$ cat src/rtl/router_pkg.sv
// Shared state encodings, port-index constants and sizing helper for the router crossbar.
package router_pkg;

    // Outputs use IDLE/BUSY; inputs use IDLE (header expected), BUSY (routing) and DROP.
    typedef enum logic [1:0] {
        IDLE = 2'd0,
        BUSY = 2'd1,
        DROP = 2'd2
    } state_e;

    localparam int LOCAL = 0;
    localparam int LEFT  = 1;
    localparam int RIGHT = 2;

    function automatic int idx_w(input int n);
        return (n > 1) ? $clog2(n) : 1;
    endfunction

endpackage

$ cat src/rtl/router_xbar_if.sv
// Stream bundle between the crossbar and its neighbours: ingress (s_*) and egress (m_*) per port.
interface router_xbar_if #(
    parameter int NPORTS = 3,
    parameter int DATA_W = 64
);
    logic [NPORTS*DATA_W-1:0] s_tdata;
    logic [NPORTS-1:0]        s_tvalid;
    logic [NPORTS-1:0]        s_tlast;
    logic [NPORTS-1:0]        s_tready;
    logic [NPORTS*DATA_W-1:0] m_tdata;
    logic [NPORTS-1:0]        m_tvalid;
    logic [NPORTS-1:0]        m_tlast;
    logic [NPORTS-1:0]        m_tready;

    // The crossbar itself.
    modport slave (
        input  s_tdata, s_tvalid, s_tlast, m_tready,
        output s_tready, m_tdata, m_tvalid, m_tlast
    );

    // Whatever drives ingress and consumes egress.
    modport master (
        output s_tdata, s_tvalid, s_tlast, m_tready,
        input  s_tready, m_tdata, m_tvalid, m_tlast
    );
endinterface

$ cat src/rtl/router_rr_arb.sv
// Per-output round-robin arbiter: IDLE/BUSY FSM holding a one-hot grant until the packet's tlast is taken.
module router_rr_arb
    import router_pkg::*;
#(
    parameter int NPORTS = 3
) (
    input  logic              clk,
    input  logic              rst_n,
    input  logic [NPORTS-1:0] req,
    input  logic              rel,
    output logic [NPORTS-1:0] grant
);

    localparam int IDX_W = idx_w(NPORTS);

    state_e            state_q, state_d;
    logic [NPORTS-1:0] grant_q, grant_d;
    logic [NPORTS-1:0] pick;
    logic              found;
    logic [IDX_W-1:0]  ptr_q, ptr_d;

    // First pass covers [ptr, NPORTS), second pass wraps to [0, ptr).
    always_comb begin
        pick  = '0;
        found = 1'b0;
        for (int i = 0; i < NPORTS; i++) begin
            if (!found && req[i] && (i >= int'(ptr_q))) begin
                pick[i] = 1'b1;
                found   = 1'b1;
            end
        end
        for (int i = 0; i < NPORTS; i++) begin
            if (!found && req[i]) begin
                pick[i] = 1'b1;
                found   = 1'b1;
            end
        end
    end

    always_comb begin
        state_d = state_q;
        grant_d = grant_q;
        ptr_d   = ptr_q;
        case (state_q)
            IDLE: begin
                if (found) begin
                    grant_d = pick;
                    state_d = BUSY;
                end
            end
            BUSY: begin
                if (rel) begin
                    grant_d = '0;
                    state_d = IDLE;
                    for (int i = 0; i < NPORTS; i++) begin
                        if (grant_q[i]) begin
                            ptr_d = (i == NPORTS - 1) ? '0 : IDX_W'(i + 1);
                        end
                    end
                end
            end
            default: begin
                grant_d = '0;
                state_d = IDLE;
            end
        endcase
    end

    always_ff @(posedge clk or negedge rst_n) begin
        if (!rst_n) begin
            state_q <= IDLE;
            grant_q <= '0;
            ptr_q   <= '0;
        end else begin
            state_q <= state_d;
            grant_q <= grant_d;
            ptr_q   <= ptr_d;
        end
    end

    assign grant = grant_q;

endmodule

$ cat src/rtl/router_xbar.sv
// NPORTS x NPORTS packet crossbar: header-routed, round-robin per output, whole-packet grants.
// Optional drop counter enabled by defining ROUTER_XBAR_DROP_CNT_EN.
module router_xbar
    import router_pkg::*;
#(
    parameter int NPORTS   = 3,
    parameter int DATA_W   = 64,
    parameter int DEST_LSB = 10,
    parameter int DEST_W   = 2
) (
    input logic          clk,
    input logic          rst_n,
    router_xbar_if.slave bus
`ifdef ROUTER_XBAR_DROP_CNT_EN
    ,
    output logic [15:0]  drop_cnt
`endif
);

    state_e                   in_state_q [NPORTS];
    state_e                   in_state_d [NPORTS];
    logic [DEST_W-1:0]        dest_q     [NPORTS];
    logic [DEST_W-1:0]        dest_d     [NPORTS];
    logic [DEST_W-1:0]        hdr_dest   [NPORTS];
    logic [DEST_W-1:0]        cur_dest   [NPORTS];
    logic [NPORTS-1:0]        req_to_out [NPORTS];
    logic [NPORTS-1:0]        grant      [NPORTS];
    logic [NPORTS-1:0]        hdr_ok;
    logic [NPORTS-1:0]        route_req;
    logic [NPORTS-1:0]        drop_now;
    logic [NPORTS-1:0]        last_acc;
    logic [NPORTS-1:0]        rel;
    logic [NPORTS-1:0]        m_tvalid_c;
    logic [NPORTS-1:0]        m_tlast_c;
    logic [NPORTS-1:0]        s_tready_c;
    logic [NPORTS*DATA_W-1:0] m_tdata_c;

    // Header decode: an input still expecting a header routes by the live beat, otherwise by its latched dest.
    always_comb begin
        for (int i = 0; i < NPORTS; i++) begin
            hdr_dest[i]  = bus.s_tdata[i*DATA_W + DEST_LSB +: DEST_W];
            hdr_ok[i]    = (32'(hdr_dest[i]) < NPORTS);
            cur_dest[i]  = (in_state_q[i] == IDLE) ? hdr_dest[i] : dest_q[i];
            route_req[i] = (in_state_q[i] == BUSY) ||
                           ((in_state_q[i] == IDLE) && bus.s_tvalid[i] && hdr_ok[i]);
            drop_now[i]  = rst_n && (in_state_q[i] == IDLE) && bus.s_tvalid[i] && !hdr_ok[i];
        end
        for (int o = 0; o < NPORTS; o++) begin
            req_to_out[o] = '0;
            for (int i = 0; i < NPORTS; i++) begin
                req_to_out[o][i] = route_req[i] && (32'(cur_dest[i]) == o);
            end
        end
    end

    for (genvar o = 0; o < NPORTS; o++) begin : g_out
        router_rr_arb #(
            .NPORTS (NPORTS)
        ) u_arb (
            .clk   (clk),
            .rst_n (rst_n),
            .req   (req_to_out[o]),
            .rel   (rel[o]),
            .grant (grant[o])
        );
    end

    // Data path is purely combinational from the registered grants.
    always_comb begin
        m_tdata_c  = '0;
        m_tvalid_c = '0;
        m_tlast_c  = '0;
        s_tready_c = '0;
        for (int o = 0; o < NPORTS; o++) begin
            for (int i = 0; i < NPORTS; i++) begin
                if (grant[o][i]) begin
                    m_tdata_c[o*DATA_W +: DATA_W] = bus.s_tdata[i*DATA_W +: DATA_W];
                    m_tvalid_c[o]                 = bus.s_tvalid[i];
                    m_tlast_c[o]                  = bus.s_tlast[i];
                    s_tready_c[i]                 = s_tready_c[i] | bus.m_tready[o];
                end
            end
        end
        for (int i = 0; i < NPORTS; i++) begin
            s_tready_c[i] = rst_n && (s_tready_c[i] || drop_now[i] || (in_state_q[i] == DROP));
        end
    end

    assign rel          = m_tvalid_c & bus.m_tready & m_tlast_c;
    assign last_acc     = bus.s_tvalid & s_tready_c & bus.s_tlast;
    assign bus.m_tdata  = m_tdata_c;
    assign bus.m_tvalid = m_tvalid_c;
    assign bus.m_tlast  = m_tlast_c;
    assign bus.s_tready = s_tready_c;

    // A dropped single-beat packet never leaves IDLE; longer ones sink the rest of the packet in DROP.
    always_comb begin
        for (int i = 0; i < NPORTS; i++) begin
            in_state_d[i] = in_state_q[i];
            dest_d[i]     = dest_q[i];
            case (in_state_q[i])
                IDLE: begin
                    if (bus.s_tvalid[i]) begin
                        if (hdr_ok[i]) begin
                            in_state_d[i] = BUSY;
                            dest_d[i]     = hdr_dest[i];
                        end else if (!bus.s_tlast[i]) begin
                            in_state_d[i] = DROP;
                        end
                    end
                end
                BUSY, DROP: begin
                    if (last_acc[i]) begin
                        in_state_d[i] = IDLE;
                    end
                end
                default: in_state_d[i] = IDLE;
            endcase
        end
    end

    always_ff @(posedge clk or negedge rst_n) begin
        if (!rst_n) begin
            in_state_q <= '{default: IDLE};
            dest_q     <= '{default: '0};
        end else begin
            in_state_q <= in_state_d;
            dest_q     <= dest_d;
        end
    end

`ifdef ROUTER_XBAR_DROP_CNT_EN
    logic [15:0] drop_cnt_q, drop_cnt_d;
    logic [16:0] drop_sum;

    always_comb begin
        drop_sum = {1'b0, drop_cnt_q};
        for (int i = 0; i < NPORTS; i++) begin
            drop_sum = drop_sum + 17'(drop_now[i]);
        end
        drop_cnt_d = drop_sum[16] ? 16'hFFFF : drop_sum[15:0];
    end

    always_ff @(posedge clk or negedge rst_n) begin
        if (!rst_n) begin
            drop_cnt_q <= '0;
        end else begin
            drop_cnt_q <= drop_cnt_d;
        end
    end

    assign drop_cnt = drop_cnt_q;
`endif

endmodule

$ cat src/flat_wrapper.sv
// flat-port wrapper written by rule: the top's interface ports become plain ports
module router_xbar_flat import router_pkg::*;
#(
    parameter int NPORTS   = 3,
    parameter int DATA_W   = 64,
    parameter int DEST_LSB = 10,
    parameter int DEST_W   = 2
)
  (clk, rst_n, bus_s_tdata, bus_s_tvalid, bus_s_tlast, bus_m_tready, bus_s_tready, bus_m_tdata, bus_m_tvalid, bus_m_tlast);
  router_xbar_if #(.NPORTS(NPORTS), .DATA_W(DATA_W)) bus_i ();
  input logic clk;
  input logic rst_n;
  input wire logic [$bits(bus_i.s_tdata)-1:0] bus_s_tdata;
  input wire logic [$bits(bus_i.s_tvalid)-1:0] bus_s_tvalid;
  input wire logic [$bits(bus_i.s_tlast)-1:0] bus_s_tlast;
  input wire logic [$bits(bus_i.m_tready)-1:0] bus_m_tready;
  output wire logic [$bits(bus_i.s_tready)-1:0] bus_s_tready;
  output wire logic [$bits(bus_i.m_tdata)-1:0] bus_m_tdata;
  output wire logic [$bits(bus_i.m_tvalid)-1:0] bus_m_tvalid;
  output wire logic [$bits(bus_i.m_tlast)-1:0] bus_m_tlast;
  assign bus_i.s_tdata = bus_s_tdata;
  assign bus_i.s_tvalid = bus_s_tvalid;
  assign bus_i.s_tlast = bus_s_tlast;
  assign bus_i.m_tready = bus_m_tready;
  assign bus_s_tready = bus_i.s_tready;
  assign bus_m_tdata = bus_i.m_tdata;
  assign bus_m_tvalid = bus_i.m_tvalid;
  assign bus_m_tlast = bus_i.m_tlast;
  router_xbar #(.NPORTS(NPORTS), .DATA_W(DATA_W), .DEST_LSB(DEST_LSB), .DEST_W(DEST_W)) u_core (.clk(clk), .rst_n(rst_n), .bus(bus_i));
endmodule
$ cat config.mk
export PLATFORM = asap7
export DESIGN_NAME = router_xbar_flat
export DESIGN_NICKNAME = d
export VERILOG_FILES = /design/src/rtl/router_pkg.sv /design/src/rtl/router_xbar_if.sv /design/src/rtl/router_rr_arb.sv /design/src/rtl/router_xbar.sv /design/src/flat_wrapper.sv
export SDC_FILE = /design/constraint.sdc
export NUM_CORES = 1
export LEC_CHECK = 0
export ABC_AREA = 0
export CORE_MARGIN = 1
export CORE_UTILIZATION = 60
export CORNER = TC
export CTS_BUF_LIST = BUFx16f_ASAP7_75t_R
export DETAILED_ROUTE_END_ITERATION = 10
export DONT_BUFFER_PORTS = 1
export PLACE_DENSITY = 0.78
export RECOVER_POWER = 50
export SLEW_MARGIN = 10
export SYNTH_ARGS = -nofsm -noshare
export SYNTH_HDL_FRONTEND = slang
export SYNTH_SLANG_ARGS = --single-unit
$ cat constraint.sdc
# times in ps, capacitances in fF
create_clock -name clk -period 390 [get_ports clk]
set_clock_uncertainty 5 [all_clocks]
set_input_delay 58.5 -clock clk [delete_from_list [all_inputs] [get_ports clk]]
set_output_delay 58.5 -clock clk [all_outputs]
set_load 2 [all_outputs]
* After elaboration in Yosys (flattened, before gate mapping)
Cells that the tools add are included.
** Storage, ports and cells
- Memories :: 0
- Register bits :: 33
- Memory bits (read-only) :: 0
- Latch bits :: 0
- Word-level logic and storage cells :: 286
- Memory bits (writable) :: 0
** Operators by class
- Equality and inequality tests :: 30
- Magnitude comparators :: 12
- Add/sub/neg operators :: 0
- Muxes and demuxes :: 114
- Divide/modulo/power cells :: 0
- Shifts and indexed selects :: 0
- Multiply operators :: 0
- Reduce and logical (&&, ||, !) cells :: 105
- Bitwise logic cells :: 10
** Operators with widths (count)
- 2-to-1 mux 64 bit :: 9
- 2-to-1 mux 1 bit :: 60
- 2-to-1 mux 2 bit :: 30
- logical AND 1 bit :: 51
- AND reduction 3 bit :: 9
- case mux 2 bit (2 select lines) :: 6
- == test 2 x 1 -> 1 bit (second input constant) :: 9
- logical NOT 1 bit :: 18
- logical NOT 2 bit :: 9
- 2-to-1 mux 3 bit :: 6
- case mux 3 bit (2 select lines) :: 3
- AND 3 bit :: 4
- == test 2 bit (second input constant) :: 6
- >= comparator 1 x 2 -> 1 bit (first input constant) :: 6
- != test 2 x 1 -> 1 bit (second input constant) :: 6
- != test 2 bit (second input constant) :: 6
- logical OR 1 bit :: 9
- != test 3 x 2 -> 1 bit (second input constant) :: 3
- nonzero test 3 bit :: 3
- >= comparator 2 bit (first input constant) :: 3
- < comparator 2 bit (second input constant) :: 3
- OR 1 bit :: 6
- AND reduction 2 bit :: 3
- OR reduction 2 bit :: 3

* Longest topological paths before layout
Gate-level depths: netlist (run 1).
- Depth after elaboration :: 26
- Depth in mapped cells :: 7
- Gate-level depth less buffers :: 6

* Cells and area by module
Synthesis (run 1) repeated with hierarchy kept, for this count alone.
** Second synthesis, totals
- Cells, all modules :: 994
- Area, all modules :: 100.660 µm²
** Modules (own cells, without submodules)
- router_xbar :: cells each 892, sequential area each 4.549 µm², instances 1, area each 86.664 µm²
- router_rr_arb :: cells each 34, sequential area each 2.274 µm², instances 3, area each 4.666 µm²

* Worst setup path before layout (run 1)
No wires, ideal clock.
- Path kind :: register -> output
- Start point :: register u_core.g_out[1].u_arb.grant_q[2]
- End point :: output bus_m_tdata[100]
- Arrival time :: 218.5 ps
- Slack :: 108.0 ps
- Stages on the path, launching flop included :: 6
- Data required time :: 326.5 ps
- Path through :: DFFASRHQNx1 INVx1 BUFx2 BUFx2 AO221x1 OA21x2
** On the way
- Cells in the longest elaborated chain, start to end :: 1
** Ends and longest elaborated chain
- from (decl) :: line router_rr_arb.sv:17 : logic [NPORTS-1:0] grant_q, grant_d;
- from (signal assigned) :: line router_rr_arb.sv:76 : grant_q <= grant_d;
- 2-to-1 mux 64 bit :: line router_xbar.sv:76 : if (grant[o][i]) begin
- to (decl) :: line flat_wrapper.sv:18 : output wire logic [$bits(bus_i.m_tdata)-1:0] bus_m_tdata;
Every way passes these cells.

* Final worst setup path (run 1)
- Start point :: register u_core.g_out[1].u_arb.grant_q[1]
- End point :: output bus_m_tdata[82]
** On the way
- Cells in the longest elaborated chain, start to end :: 2
** Ends and longest elaborated chain (line)
- 2-to-1 mux 64 bit (2 in a row) :: router_xbar.sv:76
Every way passes these cells.

==> results of run 1 <==
-- sequential cells by signal, summed over array words and instances (netlist names) --
name and flops:
u_core.in_state_q 6, u_core.dest_q 6, u_core.g_out.u_arb.grant 9, u_core.g_out.u_arb.ptr_q 6
u_core.g_out.u_arb.state_q 3
-- worst max-delay path, delay by kind of cell (launching register included) --
family | cells | cell delay (ps)
AO/OA/AOI/OAI | 2 | 66
buffers and inverters | 2 | 111
flip-flops | 1 | 76
-- cells in the final DEF (no fill, tap or decap), types with 10 or more instances in the layout --
master       netlist  layout
OA211x2           10      10
TIEHIx1            1      30
AO32x1            11      11
AO221x1          192     192
AND3x1            19      19
INVx1             44      38
AO21x1            16      16
DFFASRHQNx1       30      30
NAND2x1           16      16
AND2x2            17      17
OA21x2           217     217
-- power breakdown --
part | internal (W) | switching, W
clock | 0.0000888 | 0.0000407
combinational | 0.000559 | 0.000653
sequential | 0.000132 | 0.0000440
-- how the worst min path moves through the flow --
stage                     slack [ps]               end  cells after the start             start
final                             22  u_core.dest_q[1]                      1  bus_s_tdata[139]
after global routing              22  u_core.dest_q[1]                      1  bus_s_tdata[139]
after CTS                         22  u_core.dest_q[1]                      1  bus_s_tdata[139]
after detailed placement          33  u_core.dest_q[4]                      0             rst_n
after global placement            33  u_core.dest_q[4]                      0             rst_n
after floorplan                   32  u_core.dest_q[0]                      0             rst_n
-- through the flow --
| step | std cells | hold slack [ps] | utilization [%] | setup slack (ps) | total power, W |
|---|---|---|---|---|---|
| 6_report | 782 | 21.8 | 61.4 | 22.4 | 0.00152 |
| 2_1_floorplan | 764 | 32.3 | - | 108 | 0.00128 |
| 3_3_place_gp | 775 | 33.4 | 60.2 | 80.2 | 0.00135 |
| 4_1_cts | 782 | 21.7 | 61.4 | 29.9 | 0.00150 |
| 5_1_grt | 782 | 22.2 | 61.4 | 17.2 | 0.00155 |
| 3_5_place_dp | 775 | 33.2 | 60.2 | 73.7 | 0.00137 |
-- layout make-up --
type / count / area [µm²]
Clock buffer: 5 / 1.60
Clock inverter: 1 / 0.0583
Fill cell: 742 / 55.2
Inverter: 44 / 2.01
Multi-Input combinational cell: 564 / 66.9
Sequential cell: 30 / 11.4
Tap cell: 88 / 2.57
Tie cell: 30 / 1.31
Timing Repair Buffer: 20 / 2.03
-- cells by family after synthesis --
| family | count (synthesis) |
|---|---|
| flops | 30 |
| compound gates | 487 |
| buf+inv | 140 |
| simple gates | 77 |
| other cells | 1 |
-- per-layer routing --
layer,GRT usage [%],wire length (µm),up-vias
M1,-,-,2937
M2,31.4,649,4428
M3,34.6,1360,1587
M4,12.4,815,364
M5,13.7,488,20
M6,1.67,28,10
M7,0.117,7,-
==> impl_results.md, run 1 <==
* Status: complete, no violations
* Final nets at 898
* I/O pin count at 404
* Bufs on Longest Clock Path at 2
* Top cell type's share of synthesized area at 32.0%
* Root buffer cell: BUFx16f
* Clock-pin slew on the worst setup and hold paths at 9 ps
* Crit-path max FO at 32
* Reg2reg end: u_core.g_out[0].u_arb.grant[2]
* #FFs+latches synth at 30
* Count leader, synth: OA21x2
* Min-delay worst type: in -> reg
* Top cells by area, synth: AO221x1, OA21x2, DFFASRHQNx1
* Setup Buffers After CTS at 0
* Final setup viols at 0
* CTS tree: done
* Total number of vias at 9346
* Setup crit end: bus_m_tdata[82]
* Vias per cell at 12.0
* Synth top cells by count: OA21x2, AO221x1, BUFx2, INVx1, DFFASRHQNx1
* Final Hold Viols at 0
* Unique cell type count in the Yosys netlist at 36
* DRC viols at 0
* Vias in the first global route at 7940
* Final wirelength at 3.35 mm
* CTS resizes at 0
* Design Area, Final at 87.8 µm²
* Global-route wire length before repair at 4.63 mm
* Fmax at 2720 MHz
* Sequential share of the synthesized area at 13.0%
* Largest net degree at the start of global routing at 70
* Largest family of logic cells by synthesized area: compound AO/OA/AOI/OAI gates
* Worst skew pair latency at 41 ps
* P_leak at 67.9 nW
* Post-synth design cell area at 87.5 µm²
* R2R depth at 5
* Post-synthesis adder-cell area fraction at 0%
* Core ar. at 143 µm²
* Mapped Cells at 735
* RSZ-0062 raised after global routing: no
* Crit path kind: reg -> out
* Setup TNS at 0 ps
* Placed Area at 86.2 µm²
* Avg WL per Cell at 4.28 µm
* Max-cap violations at 0
* Worst endpoint data arrival time at 304 ps
* Cell breakdown of the critical path: INVx2, BUFx3, AO221x1, OA21x2
* Post-synth ARST share at 100%
* Area grow syn2layout at 0.401%
* Max Slew Vio Count at 0
* Antenna fix cells at 0
* DP HPWL at 2.58 mm
* Setup crit start: u_core.g_out[1].u_arb.grant[1]
* Period utilisation layout at 94.3%
* Gr usage total at 18.7%
* CP required at 327 ps
* Slowest-stage cell, CP: DFFASRHQNx1
* Crit-path max cell delay at 76 ps
* Max VDD drop at 4510 µV
* Die area at 198 µm²
* Worst slew pin tran at 261 ps
* Initial Util at 61.1%
* CTS buffer count at 5
* Critical Path Start Type: flip-flop
* Syn_area_per_cell at 0.119 µm²
* Synth Flop Type: DFFASRHQNx1
* Complex-gate fraction of the synthesized area at 68.3%
* Share of cells above drive strength 1 at 41.6%
* Gr ovfl total at 0
* Post-DRT Antenna Nets at 0
* # H-tree levels at 2
* Worst r2r src: u_core.g_out[0].u_arb.grant[2]
* Num rows at 44
* CTS sink count at 30
* DRT iter0 DRCs at 679
* Pre-antenna DRT Iters at 5
* Ys Warns at 1
* Power per cell area at 17300 mW/mm²
* Cts hold-fix bufs at 1
* Die height at 14.1 µm
* Slew headroom at 18.5%
* PortBufs at 0
* Simple logic cell fraction of the synthesized area at 8.18%
* Xor-xnor portion of the synthesized cell area at 0%
* Min cycle time layout at 368 ps
* Routability Congestion at 0.703
* R2r setup slk at 33 ps
* Die Wd at 14.1 µm
* Area leader, netlist: AO221x1
* Setup crit end kind: output port
Power figures use the tool's default switching activity.
==> run 2, diff against run 1 <==
Settings changed: CELL_PAD_IN_SITES_DETAIL_PLACEMENT from default to 0, CELL_PAD_IN_SITES_GLOBAL_PLACEMENT from default to 1, CORE_UTILIZATION 60 to 50, PLACE_DENSITY 0.78 to 0.88, RECOVER_POWER 50 to 25.
==> run 2 against run 1 <==
Sequential cell count stayed put. Global-route usage fell by 3.1 points. Clock power is essentially flat. Worst hold slack improved by 0.94 ps. Clock-buffer cell count did not move. Non-clock buffer count fell by 2. Final cell count grew 1.0%. Routed wire length is 1.1% lower. Critical path type unchanged.
==> impl_results.md, run 2 (synthesis gave the netlist of run 1 again) <==
* CTS resizes at 0 (unchanged)
* Setup TNS at 0 ps (unchanged)
* Setup Buffers After CTS at 0 (unchanged)
* Share of cells above drive strength 1 at 41.5% (-0.14 points)
* Reg power frac at 11.5% (about the same)
* Status: complete, no violations
* Final nets at 896 (-0.22%)
* Avg WL per Cell at 4.19 µm (-2.1%)
* Commonest non-fill, non-tap cell in the layout: OA21x2
* CTS buffer count at 5 (unchanged)
* Area grow syn2layout at 1.05%
* Period utilisation layout at 95.3% (+1.0 points)
* Gr usage total at 15.7% (-3.1 points)
* Critical Path Start Type: flip-flop
* Initial Util at 51.2% (-9.9 points)
* DRT iter0 DRCs at 659 (-2.9%)
* # H-tree levels at 2 (unchanged)
* Cell breakdown of the critical path: INVx1, AND2x2, BUFx10, AO221x1, OA21x2
* P_leak at 68.8 nW (+1.2%)
* Pre-antenna DRT Iters at 5 (unchanged)
* NetSw at 0.000736 W (-0.11%)
* Vias in the first global route at 7942 (+0.025%)
* CP required at 327 ps (about the same)
* Logic pwr share at 79.8% (about the same)
* Pre-CTS setup slack at 69.5 ps (-4.13 ps)
* DR top layer: M7
* Slowest-stage cell, CP: DFFASRHQNx1
* Min cycle time layout at 372 ps (+4.02 ps)
* Final worst slack at 18.4 ps (-4.02 ps)
* Crit-path max FO at 47 (+47%)
* Slew headroom at 37.6% (+19 points)
* Cts hold-fix bufs at 1 (unchanged)
* DP HPWL at 2.54 mm (-1.7%)
* Gr ovfl total at 0 (unchanged)
* Vias per cell at 11.6 (-3.3%)
* Max Slew Vio Count at 0 (unchanged)
* CTS sink count at 30 (unchanged)
* Cell-internal power at 0.000784 W (+0.59%)
* CTS tree: done
* Setup crit end kind: output port
* M3 WL post-DR at 1.37 mm (+0.96%)
* Crit-path max cell delay at 65 ps (-12 ps)
* Wl on M2 at 721 µm (+11%)
* Antenna fix cells at 0 (unchanged)
* Largest net degree at the start of global routing at 70 (unchanged)
* Routability Congestion at 0.625 (-11%)
* Core ar. at 171 µm² (+19%)
* RSZ-0062 raised after global routing: no
* Root buffer cell: BUFx16f
* Routed M4 length at 774 µm (-5.0%)
* Max-cap violations at 0 (unchanged)
* Final wirelength at 3.31 mm (-1.1%)
* Final Hold Viols at 0 (unchanged)
* Clock-pin slew on the worst setup and hold paths at 9 ps (about the same)
* Sw Share at 48.4% (-0.17 points)
* Die area at 232 µm² (+17%)
* Final setup viols at 0 (unchanged)
* Clock share of power at 8.6% (about the same)
* Largest register FFs at 9 (unchanged)
* Worst endpoint data arrival time at 308 ps (+4 ps)
* PortBufs at 0 (unchanged)
* Die height at 15.2 µm (+8.2%)
* Total number of vias at 9133 (-2.3%)
* Crit path kind: reg -> out
* Post-DRT Antenna Nets at 0 (unchanged)
* I/O pin count at 404 (unchanged)
* Worst skew pair latency at 40 ps (about the same)
* Die Wd at 15.2 µm (+8.2%)
* DRC viols at 0 (unchanged)
* Power per cell area at 17200 mW/mm² (-0.39%)
* Num rows at 48 (+9.1%)
* Max VDD drop at 4040 µV (-11%)
* Fmax at 2690 MHz (-1.1%)
* Most frequent cells in the layout: OA21x2, AO221x1, INVx1, DFFASRHQNx1, TIEHIx1
* Min-delay worst type: in -> reg
* Worst slew pin tran at 200 ps (-61.1 ps)
* Global-route wire length before repair at 4.64 mm (about the same)
* Bufs on Longest Clock Path at 2 (unchanged)
-- run 2: final timing paths --
kind | to | slack, ps | depth (start not counted) | startpoint
hold / removal | u_core.dest_q[5] | 23 | 1 | bus_s_tdata[11]
min in group asynchronous | u_core.in_state_q[5] | 35 | 1 | rst_n
setup / recovery | bus_m_tdata[134] | 18 | 5 | u_core.g_out[2].u_arb.grant[0]
setup reg to reg | u_core.g_out[0].u_arb.grant[2] | 68 | 6 | u_core.g_out[0].u_arb.grant[1]
hold reg to reg | u_core.g_out[2].u_arb.ptr_q[0] | 58 | 1 | u_core.g_out[2].u_arb.ptr_q[0]
max in group asynchronous | u_core.g_out[1].u_arb.ptr_q[0] | 312 | 1 | rst_n
-- run 2: power groups by stage --
stage	Combinational [W]	Sequential [W]	Clock, W
detailed placement	0.00120	0.000176	0
global route	0.00125	0.000178	0.000136
CTS	0.00121	0.000175	0.000133
global placement	0.00119	0.000174	0
floorplan	0.00112	0.000165	0
finish	0.00121	0.000175	0.000131
-- run 2: layout make-up --
class                      count  area [µm²]
fill                         856        82.4
multi-input combinational    564        66.9
tap                           96        2.80
clock buffer                   5        1.60
clock inverter                 3       0.160
timing repair buffer          18        2.26
sequential                    30        11.4
tie                           30        1.31
inverter                      44        2.01
-- run 2: worst max-delay path: cells and delay by family, from the launching register on --
| family | cells | cell delay, ps |
|---|---|---|
| buffers and inverters | 2 | 64 |
| AO/OA/AOI/OAI | 2 | 68 |
| AND/OR/NAND/NOR | 1 | 47 |
| flip-flops | 1 | 65 |
-- run 2: per-layer routing --
metal / global-route usage (%) / up-vias
M1: - / 2935
M2: 27.7 / 4330
M3: 29.8 / 1487
M4: 10.3 / 367
M5: 9.26 / 8
M6: 0.0277 / 6
M7: 0.646 / -
-- run 2: per-stage QoR --
step                cells  power, W  cell area, µm²  utilization, %  hold WS [ps]
global placement      781   0.00136            86.6            50.7          33.7
finish                790   0.00152            88.4            51.8          22.7
detailed placement    781   0.00138            86.6            50.7          33.6
global route          790   0.00156            88.4            51.8          20.7
CTS                   790   0.00151            88.4            51.8          22.2
floorplan             764   0.00128            88.7               -          32.3
==> run 3, diff against run 2 <==
Settings changed: CORE_UTILIZATION 50 to 45, PLACE_DENSITY 0.88 to 0.81.
==> run 3 against run 2 <==
Utilization is 5.5 points lower. Setup slack worse by 14 ps. Combinational power hardly changed. Worst hold slack worse by 0.47 ps. Largest cell class unchanged. Global-route usage is 1.2 points lower. Sequential power hardly changed.
==> impl_results.md, run 3 (synthesis gave the netlist of run 1 again) <==
* Status: complete, no violations
* Die Wd at 15.9 µm (+4.7%)
* Die height at 15.9 µm (+4.7%)
* Initial Util at 45.8% (-5.5 points)
* CTS sink count at 30 (unchanged)
* Largest register FFs at 9 (unchanged)
* Total number of vias at 9113 (-0.22%)
* # H-tree levels at 2 (unchanged)
* Min-delay worst type: in -> reg
* DRT iter0 DRCs at 531 (-19%)
* Setup crit start: u_core.g_out[0].u_arb.grant[2]
* Pre-antenna DRT Iters at 5 (unchanged)
* Post-DRT Antenna Nets at 0 (unchanged)
* Max-cap violations at 0 (unchanged)
* Global-route wire length before repair at 4.65 mm (+0.24%)
* PortBufs at 0 (unchanged)
* Power per cell area at 17200 mW/mm² (-0.12%)
* Max Slew Vio Count at 0 (unchanged)
* Num rows at 51 (+6.3%)
* Worst skew pair latency at 40 ps (about the same)
* GR peak layer: M3
* Final worst slack at 4.28 ps (-14.1 ps)
* Commonest non-fill, non-tap cell in the layout: OA21x2
* Routability Congestion at 0.594 (-5.1%)
* Crit path kind: reg -> out
* Area grow syn2layout at 0.984% (about the same)
* Final wirelength at 3.36 mm (+1.6%)
* Max VDD drop at 3570 µV (-12%)
* CTS tree: done
* P_leak at 67.9 nW (-1.3%)
* RSZ-0062 raised after global routing: no
* Slowest-stage cell, CP: BUFx2
* Vias per cell at 11.4 (-1.3%)
* Bufs on Longest Clock Path at 2 (unchanged)
* Cell breakdown of the critical path: BUFx2, OA21x2
* GRT M4 Usage at 13.2% (+2.9 points)
* Root buffer cell: BUFx16f
* Avg WL per Cell at 4.21 µm (+0.43%)
* Antenna fix cells at 0 (unchanged)
* Min Hold Slack at 22.2 ps (-0.466 ps)
* CTS buffer count at 5 (unchanged)
* Min cycle time layout at 386 ps (+14.1 ps)
* DP HPWL at 2.59 mm (+2.0%)
* Clock-pin slew on the worst setup and hold paths at 10 ps (about the same)
* Worst r2r src: u_core.g_out[0].u_arb.grant[2]
* Final Hold Viols at 0 (unchanged)
* M3 GRT Util at 27.0% (-2.8 points)
* Gr ovfl total at 0 (unchanged)
* Slew headroom at 5.47% (-32 points)
* Crit-path max cell delay at 114 ps (+49 ps)
* Pre-CTS setup slack at 77.7 ps (+8.18 ps)
* Final setup viols at 0 (unchanged)
* Setup crit end kind: output port
* DRC viols at 0 (unchanged)
* Crit-path max FO at 69 (+47%)
* Worst slew pin tran at 302 ps (+103 ps)
* CTS resizes at 0 (unchanged)
* Vias in the first global route at 7789 (-1.9%)
* Hold_sp: bus_s_tdata[11]
* Setup Buffers After CTS at 0 (unchanged)
* Share of cells above drive strength 1 at 41.8% (+0.25 points)
* Cts hold-fix bufs at 1 (unchanged)
* Fmax at 2590 MHz (-3.7%)
* Die area at 254 µm² (+9.6%)
* Critical Path Start Type: flip-flop
* Final nets at 899 (+0.33%)
* Setup TNS at 0 ps (unchanged)
* CP required at 327 ps (about the same)
* Gr usage total at 14.5% (-1.2 points)
* Most frequent cells in the layout: OA21x2, AO221x1, INVx1, DFFASRHQNx1, TIEHIx1
* Largest net degree at the start of global routing at 70 (unchanged)
* Core ar. at 191 µm² (+12%)
* M2 Use GR at 26.0% (-1.7 points)
* I/O pin count at 404 (unchanged)
* Period utilisation layout at 98.9% (+3.6 points)
* Worst endpoint data arrival time at 322 ps (+14 ps)
[run 3: cell types whose count changed in the layout (fill, tap and decap cells not counted), sizes merged]
cell | before | now
BUF | 23 | 26
[run 3: final cells by class]
class                           instances  area [µm²]
Inverter                               44        2.00
Tap cell                              102        2.97
Timing Repair Buffer                   21        2.01
Clock buffer                            5        1.60
Tie cell                               30        1.31
Fill cell                             916         103
Sequential cell                        30        11.4
Multi-Input combinational cell        564        66.9
Clock inverter                          3       0.190
[run 3: stage by stage]
| step | cells | cell area, µm² | util, % | power (W) |
|---|---|---|---|---|
| final | 799 | 88.3 | 46.2 | 0.00152 |
| after global routing | 799 | 88.3 | 46.2 | 0.00156 |
| after floorplan | 764 | 88.7 | - | 0.00128 |
| after CTS | 799 | 88.4 | 46.3 | 0.00151 |
| after detailed placement | 790 | 86.5 | 45.3 | 0.00137 |
| after global placement | 790 | 86.5 | 45.3 | 0.00136 |
[run 3: report_power, final]
part           leakage [nW]  switching, W  internal, W
Combinational          60.0      0.000648     0.000560
Clock                  2.74     0.0000441    0.0000905
Sequential             5.11     0.0000437     0.000132
[run 3: final timing paths]
path | end | cells past startpoint | slack (ps)
hold / removal | u_core.dest_q[5] | 1 | 22
hold reg to reg | u_core.g_out[2].u_arb.ptr_q[0] | 1 | 57
setup / recovery | bus_m_tdata[63] | 2 | 4
max in group asynchronous | u_core.in_state_q[1] | 1 | 310
setup reg to reg | u_core.g_out[0].u_arb.ptr_q[0] | 5 | 41
min in group asynchronous | u_core.g_out[0].u_arb.ptr_q[1] | 1 | 33
[run 3: per-layer routing]
layer | vias up | wire length (µm)
M6 | 2 | 3
M5 | 6 | 319
M1 | 2941 | -
M7 | - | 5
M4 | 309 | 919
M3 | 1411 | 1370
M2 | 4444 | 740
[run 3: worst max-delay path, delay by kind of cell, from the launching register on]
family | cells | cell delay, ps
compound gates | 1 | 64
flops | 1 | 60
buf+inv | 1 | 114
